File: src/rtl/fifo_sync_ext.sv
// +------------------------------------------------------------------------+
// | fifo_sync_ext : single-clock FIFO with level flags, sticky errors, FWFT |
// | Rev 1.0                                                                 |
// +------------------------------------------------------------------------+
`default_nettype none

module fifo_sync_ext #(
  parameter int DW       = 4,
  parameter int AW       = 3,
  parameter int AF_LEVEL = 6,
  parameter int AE_LEVEL = 2,
  parameter int FWFT     = 0
) (
  input  logic          clk,
  input  logic          rst_n,
  input  logic          winc,
  input  logic [DW-1:0] wdata,
  input  logic          rinc,
  input  logic          clr_err,
  output logic [DW-1:0] rdata,
  output logic          full,
  output logic          empty,
  output logic          almost_full,
  output logic          almost_empty,
  output logic [AW:0]   count,
  output logic          overflow,
  output logic          underflow
);

  localparam int          c_depth     = 1 << AW;
  localparam logic [AW:0] c_depth_cnt = (AW+1)'(c_depth);
  localparam logic [AW:0] c_af_level  = (AW+1)'(AF_LEVEL);
  localparam logic [AW:0] c_ae_level  = (AW+1)'(AE_LEVEL);

  logic [DW-1:0] mem_q [c_depth];
  logic [AW-1:0] wptr_q, wptr_d;
  logic [AW-1:0] rptr_q, rptr_d;
  logic [AW:0]   count_q, count_d;
  logic          ovf_q, ovf_d;
  logic          unf_q, unf_d;
  logic          w_wr_ok;
  logic          w_rd_ok;

  // Acceptance is judged on the registered flags, so no request input reaches an output.
  assign full         = (count_q == c_depth_cnt);
  assign empty        = (count_q == '0);
  assign almost_full  = (count_q >= c_af_level);
  assign almost_empty = (count_q <= c_ae_level);
  assign count        = count_q;
  assign overflow     = ovf_q;
  assign underflow    = unf_q;

  assign w_wr_ok = winc & ~full;
  assign w_rd_ok = rinc & ~empty;

  always_comb begin
    wptr_d  = w_wr_ok ? wptr_q + 1'b1 : wptr_q;
    rptr_d  = w_rd_ok ? rptr_q + 1'b1 : rptr_q;
    count_d = count_q;
    case ({w_wr_ok, w_rd_ok})
      2'b10:   count_d = count_q + 1'b1;
      2'b01:   count_d = count_q - 1'b1;
      default: count_d = count_q;
    endcase
    // A rejection in the same cycle as clr_err keeps the flag set.
    ovf_d = (winc & full)  | (ovf_q & ~clr_err);
    unf_d = (rinc & empty) | (unf_q & ~clr_err);
  end

  always_ff @(posedge clk or negedge rst_n) begin
    if (!rst_n) begin
      wptr_q  <= '0;
      rptr_q  <= '0;
      count_q <= '0;
      ovf_q   <= 1'b0;
      unf_q   <= 1'b0;
    end else begin
      wptr_q  <= wptr_d;
      rptr_q  <= rptr_d;
      count_q <= count_d;
      ovf_q   <= ovf_d;
      unf_q   <= unf_d;
    end
  end

  always_ff @(posedge clk) begin
    if (w_wr_ok) begin
      mem_q[wptr_q] <= wdata;
    end
  end

  generate
    if (FWFT != 0) begin : g_fwft
      assign rdata = empty ? '0 : mem_q[rptr_q];
    end else begin : g_reg_read
      logic [DW-1:0] rdata_q;
      always_ff @(posedge clk or negedge rst_n) begin
        if (!rst_n) begin
          rdata_q <= '0;
        end else if (w_rd_ok) begin
          rdata_q <= mem_q[rptr_q];
        end
      end
      assign rdata = rdata_q;
    end
  endgenerate

endmodule

`default_nettype wire

File: config.mk
export PLATFORM = ihp-sg13g2
export DESIGN_NAME = fifo_sync_ext
export DESIGN_NICKNAME = d
export VERILOG_FILES = /design/src/rtl/fifo_sync_ext.sv
export SDC_FILE = /design/constraint.sdc
export NUM_CORES = 1
export LEC_CHECK = 0
export ABC_AREA = 1
export BUFFER_PORTS_ARGS = -buffer_cell sg13g2_buf_2
export CORE_AREA = 17 17 107 110
export DETAILED_ROUTE_END_ITERATION = 12
export DIE_AREA = 0 0 124 127
export HOLD_SLACK_MARGIN = 0.05
export PLACE_DENSITY = 0.74
export SETUP_SLACK_MARGIN = 0.02
export SKIP_LAST_GASP = 1
export SLEW_MARGIN = 20
export SYNTH_ARGS = -nofsm -noshare
export SYNTH_HDL_FRONTEND = slang
export SYNTH_SLANG_ARGS = --single-unit
File: constraint.sdc
create_clock -name clk -period 1.6 [get_ports clk]
set_clock_uncertainty 0.1 [all_clocks]
set_input_delay 0.08 -clock clk [delete_from_list [all_inputs] [get_ports clk]]
set_output_delay 0.08 -clock clk [all_outputs]
set_load 0.02 [all_outputs]
Yosys cells after proc, flatten, opt, wreduce, memory -nomap -nowiden
Memories as Yosys holds them, arrays and structs flattened. A register that Yosys moved wholly into a read port is not among the register bits.
Index checks and enable logic that the tools add are counted.
- input port bits: 9
- output and inout port bits: 14
- memory bits (writable): 32
- bits in latches: 0
- register bits: 12
- memories: 1
- logic and storage cells: 32
- bits in read-only memories: 0
- mux-type cells: 3
- bitwise operators: 11
- magnitude comparators: 2
- divide/modulo/power cells: 0
- add/subtract/negate cells: 4
- shift-type cells: 0
- equal/unequal tests: 3
- reduce and logical (&&, ||, !) cells: 3
- multipliers: 0
- memories (memory ; depth ; width ; rd ports ; clocked after memory_dff ; wr ports ; RTL line ; RTL):
    mem_q ; 8 ; 4 ; 1 ; 1 ; 1 ; 35 ; logic [DW-1:0] mem_q [c_depth];
- operator list (cell ; number):
    case mux 4 bit (2 select lines) ; 1
    adder 3 x 1 -> 3 bit, second input constant ; 2
    AND 1 bit ; 6
    adder 4 x 1 -> 4 bit, second input constant ; 1
    == test 4 bit, second input constant ; 1
    >= comparator 4 x 3 -> 1 bit, second input constant ; 1
    <= comparator 4 x 2 -> 1 bit, second input constant ; 1
    zero test 4 bit ; 1
    subtractor 4 x 1 -> 4 bit, second input constant ; 1
    inverter 1 bit ; 3
    == test 2 x 1 -> 1 bit, second input constant ; 1
    == test 2 bit, second input constant ; 1
    2-to-1 mux 1 bit ; 2
    bitwise OR 1 bit ; 2
    nonzero test 2 bit ; 1
    zero test 1 bit ; 1

Longest topological paths before layout
Gate-level depths: netlist of the first run.
- depth after elaboration: 5
- mapped depth: 13
- depth with buffers taken out: 13

Worst setup path before layout of the first run
OpenSTA, ideal clock, no wires.
- path type: register to register
- start point: register count_q[0] (netlist: count[0])
- end point: register count_q[3] (netlist: count[3])
- period minus slack after synthesis: 1.187 ns
- path buffers: 0
- setup time: 0.117 ns
- required time: 1.383 ns
- stages on the path, launching flop included: 13
- slack: 0.413 ns
- arrival: 0.970 ns
- cells stage by stage: dfrbpq_1 > nor2_2 > nand2_2 > nand2_2 > nand2_2 > nand2_2 > a21oi_2 > nand2_2 > nand2_2 > nand2_1 > nand2_1 > nand2_1 > nand2_2
- cells in the longest elaborated chain, start to end: 5
- elaborated cells on any way between the ends: 12
- classes of those cells: add/sub: 2; eq/ne: 3; mux: 1; bitwise: 4; reduce/logical: 2
- ends and longest elaborated chain (element ; RTL line ; RTL):
    from (decl) ; 38 ; logic [AW:0] count_q, count_d;
    from (signal assigned) ; 80 ; count_q <= count_d;
    == test 4 bit / zero test 4 bit (equally long branches) ; 45, 46 ;
    inverter 1 bit, on equally long branches ; 53, 54 ;
    AND 1 bit, on equally long branches ; 53, 54 ;
    == test 2 x 1 -> 1 bit / == test 2 bit (equally long branches) ; 60 ; case ({w_wr_ok, w_rd_ok})
    case mux 4 bit (2 select lines) / nonzero test 2 bit (equally long branches) ; n/a ;
Parallel ways exist; a longest one is shown, timed or not.
A chain may end at the register's enable or synchronous reset.

Worst setup path after layout of the first run
- start point: register count_q[0] (netlist: count[0])
- end point: memory mem_q[2][1]
- cells in the longest elaborated chain, start to end: 5
- ends and longest elaborated chain (element ; RTL line ; RTL):
    == test 4 bit ; 45 ; assign full = (count_q == c_depth_cnt);
    inverter 1 bit ; 53 ; assign w_wr_ok = winc & ~full;
    AND 1 bit ; 53 ;
    2-to-1 mux 1 bit ; 87 ; if (w_wr_ok) begin
    2-to-1 mux 1 bit (implied by the code) ; 88 ; mem_q[wptr_q] <= wdata;
    to (decl) ; 35 ;
Every way passes these cells.

==> flow_summary.toml, run 1 <==
[critical_path]
startpoint_type = "flop"
crit_chain = "nor2_2 > nand2_2 > nand2_2 > inv_4 > nand4_1 > o21ai_1"
cp_common_cell = "nand2_2"
max_stage_delay_ns = 0.33
critPathCaptureType = "flop"
path_class = "flop to flop"
cp_slowest_cell = "nand4_1"
critical_path_required_ns = 1.59
cp.arrival_ns = 1.31
crit_path_max_fanout = 8

[sta]
timing.final.crit_share = 0.823
drv_fanout = 0
whs_ns = 0.0611
slew_headroom = 0.843
layout_min_cycle_time_ns = 1.32
tns_ns = 0
setup-violations-final = 0
finalMaxSlewViolations = 0
fmax_mhz = 760
rsz0062_at_grt = "false"
hold_viol_final = 0
worst_pin_slew_ns = 0.394

[layout]
diodes = 0
drive_gt1_frac = 0.163
nets = 336
nFillCells = 460
multi_input_area_um2 = 1600
final_area_um2 = 4810
syn_to_final_growth_pct = 15.6
regArea_um2 = 2350
utilization = 0.593

[global_routing]
grt_usage = 0.0638
grt_first_pass_wirelength_um = 10900
grt_max_degree = 9
overflow = 0
antenna_found_initial = 0
grt_pass1_vias = 1789

[logic_synthesis]
netlist_top_cells_count = "dfrbpq_1 (48), nand2_1 (47), o21ai_1 (45)"
synthCells = 256
yosysTopAreaCell = "dfrbpq_1"
synth_cell_types = 21
synth-main-ff-cell = "dfrbpq_1"
synth_top_area_share = 0.566
yosysWarnings = 1
synth_area_leaders = "dfrbpq_1 (57%), o21ai_1 (9.8%), nand2_1 (8.2%)"
synth-seq-cells = 48
syn_area_um2 = 4160
synth.avg_cell_area_um2 = 16.2
yosysMostFrequentCell = "dfrbpq_1"
seq_area_frac_synth = 0.566

[power_and_ir_drop]
power-per-cell-area_nw_per_um2 = 903
finalPower_mw = 4.34
power_frac_clock = 0.105
pwr-share-comb = 0.294
power_switching_mw = 1.26
ir_drop_mv = 9.23
seqPwrFrac = 0.601
p_int_mw = 3.08
swShare = 0.291
p_leak_nw = 224

[floorplanning]
die_x_um = 124
die_y_um = 127
dieArea_um2 = 15700
tap_cells = 0
start_util = 0.513
rows = 24
core-area_um2 = 8100
ioPinCount = 23

[routing]
vias = 1836
drc = 0
first_pass_iters = 4
wl_per_cell_um = 21.4
drt_iter0_drc = 99
totalWireLength_um = 6960
vias_per_cell = 5.65
ant_nets = 0

[cts]
cts_inserted_buffers = 9
clk_latency_ns = 0.23
clk_pin_slew_ns = 0.04
cts_tree = "built"
clkSinkCount = 48
clockRootBuffer = "buf_4"
cts_max_level = 3
clock_path_buffers = 2

[placed_design]
place_congestion = 0.471
placed_cell_area_um2 = 4590
place.port_buffers = 22
dp_hpwl_um = 5230

[outcome]
status = "finished, final reports clean"

[worst_hold_path]
hp-class = "input port to flop"

[run]
drv_cap = 0
-- worst max-delay path: cells and delay by family (launching register included) --
family	cells	cell delay (ns)
AOI/OAI and AO/OA	1	0.17
buffers and inverters	1	0.06
DFF	1	0.26
and+or+nand+nor	4	0.58
-- cell usage in the layout, fill, tap and decap left out --
cell	n
a21oi_1	7
a21oi_2	2
a221oi_1	2
a22oi_1	2
buf_1	8
buf_2	22
buf_4	9
dfrbpq_1	48
dlygate4sd3_1	5
inv_1	25
inv_2	1
inv_4	1
nand2_1	47
nand2_2	12
nand2b_1	14
nand3_1	18
nand4_1	4
nor2_1	5
nor2_2	6
nor2b_1	1
o21ai_1	45
tiehi	32
xnor2_1	9
-- cell families (layout without fill, tap and decap cells) --
group | after synthesis | in the layout | synth area share
DFF | 48 | 48 | 0.566
other | 1 | 32 | 0.00175
xor gates and xnor gates | 9 | 9 | 0.0314
buffers and inverters | 33 | 71 | 0.0480
AOI/OAI and AO/OA | 58 | 58 | 0.133
and+or+nand+nor | 107 | 107 | 0.220
-- metrics by stage --
stage / setup WS (ns) / cells
after detailed placement: 0.290 / 311
after CTS: 0.278 / 325
after global placement: 0.332 / 311
after floorplan: 0.413 / 287
after global routing: 0.147 / 325
final: 0.283 / 325
-- registers in the layout, indices dropped and copies added (netlist names) --
register and cells:
overflow 1, underflow 1, rptr_q 3, count 4, wptr_q 3, mem_q 32, rdata 4
-- repair_timing --
| action | 4_1_cts | 5_1_grt |
|---|---|---|
| setup buffers | 0 | 0 |
| gates resized for setup | 0 | 0 |
| endpoints found under the hold margin | 6 | 0 |
| hold buffers | 5 | 0 |
-- layer usage --
metal,wire length [µm],vias to the layer above,global-route usage
Metal1,-,983,-
Metal2,3700,816,0.165
Metal3,3160,33,0.0994
Metal4,77,4,0
Metal5,24,-,0
-- final timing paths --
path / end / depth (start not counted) / from / slack [ns]
max in group asynchronous: rptr_q[2]$_DFFE_PN0P_ / 3 / rst_n / 0.78
min reg2reg: mem_q[4][1]$_DFFE_PP_ / 2 / mem_q[4][1]$_DFFE_PP_ / 0.20
min: rdata[2]$_DFFE_PN0P_ / 4 / rinc / 0.06
max reg2reg: mem_q[2][1]$_DFFE_PP_ / 6 / count[0]$_DFFE_PN0P_ / 0.28
min in group asynchronous: count[3]$_DFFE_PN0P_ / 2 / rst_n / 0.31
max: mem_q[2][1]$_DFFE_PP_ / 6 / count[0]$_DFFE_PN0P_ / 0.28
-- power by group through the flow --
stage / sequential, mW / combinational, mW / clock, mW
global route: 2.66 / 1.42 / 0.506
CTS: 2.61 / 1.27 / 0.468
finish: 2.61 / 1.27 / 0.456
global placement: 2.62 / 1.22 / 0
floorplan: 2.61 / 0.873 / 0
detailed placement: 2.63 / 1.25 / 0
-- final cells by class --
cell class	count	area share
Multi-Input combinational cell	174	0.333
Clock buffer	9	0.0272
Sequential cell	48	0.489
Tie cell	32	0.0483
Inverter	27	0.0321
Timing Repair Buffer	35	0.0706
Note: power is estimated with default switching activity, not from simulation.
==> inputs of run 2 (changes only) <==
Settings changed: CORE_AREA 17 17 107 110 to 17 17 108 111, DIE_AREA 0 0 124 127 to 0 0 125 128, PLACE_DENSITY 0.74 to 0.75.
Clock period 1.6 ns to 1.2 ns, I/O delays scaled along.
==> run 2 against run 1 <==
  * Final area increased by 4.5%
  * Via count up 4.2%
  * Maximum frequency increased by 13%
  * Flip-flop and latch count stayed put
  * Die area grew 1.6%
  * Total power is 38% higher
  * Non-clock buffer count up 18
  * Count of clock-buffer cells in the layout up 7
  * Clock power increased by 54%
  * Sequential power rose by 33%
  * Largest power group unchanged
==> flow_summary.toml, run 2 (synthesized netlist as in run 1, its figures left out) <==
[worst_hold_path]
min_path_cells = 3
hold_start = "wdata[2]"
hp-class = "input port to flop"
hold_end = "mem_q[0][2]$_DFFE_PP_"

[global_routing]
grt_max_degree = 9
grt_pass1_vias = 1956
grt_first_pass_wirelength_um = 11800
overflow = 0
grt_usage = 0.0670
antenna_found_initial = 0

[placed_design]
place.port_buffers = 22
dp_cells = 318
dp_hpwl_um = 5330
place_congestion = 0.452
placed_cell_area_um2 = 4650

[sta]
setup-violations-final = 0
layout_min_cycle_time_ns = 1.17
tns_ns = 0
rsz0062_at_grt = "true"
hold_viol_final = 0
fmax_mhz = 855
timing.final.crit_share = 0.975
finalMaxSlewViolations = 0
worst_pin_slew_ns = 0.211
drv_fanout = 0
slew_headroom = 0.916

[routing]
drc = 0
first_pass_iters = 4
dr_wl_metal3_um = 3270
totalWireLength_um = 7280
ant_nets = 0
vias_per_cell = 5.47
vias = 1913
wl_metal2_um = 3790
wl_metal4_um = 222
wl_per_cell_um = 20.8
drt_iter0_drc = 94

[layout]
multi_input_area_um2 = 1610
regArea_um2 = 2360
nFillCells = 457
layout_common_cells = "nand2_1 (45), o21ai_1 (45), dfrbpq_1 (44), tiehi (32)"
diodes = 0
final_cells = 350
final_area_um2 = 5020
utilization = 0.610
drive_gt1_frac = 0.189
largest_register_ffs = 32
regMostFlops = "mem_q"
nets = 354
syn_to_final_growth_pct = 20.8

[floorplanning]
core-area_um2 = 8230
ioPinCount = 23
tap_cells = 0
start_util = 0.505
die_x_um = 125
die_y_um = 128
dieArea_um2 = 16000
rows = 24

[cts]
clk_latency_ns = 0.24
clockRootBuffer = "buf_4"
clock_path_buffers = 2
cts_max_level = 3
clkSinkCount = 48
clk_pin_slew_ns = 0.05
cts_tree = "built"
cts_inserted_buffers = 9

[critical_path]
cp.arrival_ns = 1.19
crit_path_max_fanout = 5
critical_path_required_ns = 1.22
path_class = "flop to flop"
r2r_cells = 12
regToRegEndpoint = "count[3]$_DFFE_PN0P_"
timing.rr.start = "count[1]$_DFFE_PN0P_"
critPathCaptureType = "flop"
regToRegSetupSlack_ns = 0.03
startpoint_type = "flop"

[run]
drv_cap = 0

[power_and_ir_drop]
finalPower_mw = 6.00
power-per-cell-area_nw_per_um2 = 1190
p_leak_nw = 223
ir_drop_mv = 8.03

[outcome]
status = "finished, final reports clean"
## run 2: changes by cell type in the layout (fill, tap and decap cells not counted), sizes merged
cell / previous run / this run
buf: 39 / 64
## run 2: worst max path at each step
stage,slack (ns),to,cells past startpoint,start
2_1_floorplan,0.03,count[3]$_DFFE_PN0P_,13,count[3]$_DFFE_PN0P_
3_3_place_gp,0.05,mem_q[1][3]$_DFFE_PP_,8,count[2]$_DFFE_PN0P_
3_5_place_dp,0.001,mem_q[1][1]$_DFFE_PP_,9,count[3]$_DFFE_PN0P_
4_1_cts,0.02,mem_q[3][1]$_DFFE_PP_,9,count[3]$_DFFE_PN0P_
5_1_grt,-0.05,count[3]$_DFFE_PN0P_,12,count[3]$_DFFE_PN0P_
6_report,0.03,count[3]$_DFFE_PN0P_,12,count[1]$_DFFE_PN0P_
## run 2: where the power goes
group	internal [mW]	switching, mW
sequential	3.16	0.296
clock	0.341	0.359
combinational	0.752	1.09
total	4.26	1.74
## run 2: stage by stage
step | hold slack, ns | worst slack [ns]
6_report | 0.0557 | 0.0306
5_1_grt | 0.0655 | -0.0518
4_1_cts | 0.0530 | 0.0231
3_5_place_dp | 0.165 | 0.00134
3_3_place_gp | 0.159 | 0.0480
2_1_floorplan | 0.0570 | 0.0310
## run 2: what timing repair did
action	in CTS	in global routing
setup buffers	4	7
setup endpoints to repair	18	34
endpoints found under the hold margin	7	0
hold buffers	5	0
resized for setup	3	8
pin swaps	3	11
## run 2: per-layer routing
layer	global-route usage	vias to the layer above	share of wire
Metal1	-	1028	-
Metal2	0.165	860	0.52
Metal3	0.107	25	0.45
Metal4	0.00489	0	0.030
Metal5	0	-	0
## run 2: layout make-up
type,count,area share
Multi-Input combinational cell,174,0.320
Tie cell,32,0.0462
Clock buffer,16,0.0361
Inverter,27,0.0307
Timing Repair Buffer,53,0.0968
Sequential cell,48,0.470
## run 2: worst max-delay path, cell delays in order (launching register included)
cell	delay [ns]
dfrbpq_2	0.20
nor2_2	0.09
nand2_2	0.08
nand2_2	0.07
nand2_2	0.11
nor2_2	0.10
a21oi_2	0.05
nand2_2	0.05
nand2_2	0.05
nand2_2	0.03
nand2_1	0.05
nand2_1	0.04
nand2_2	0.04
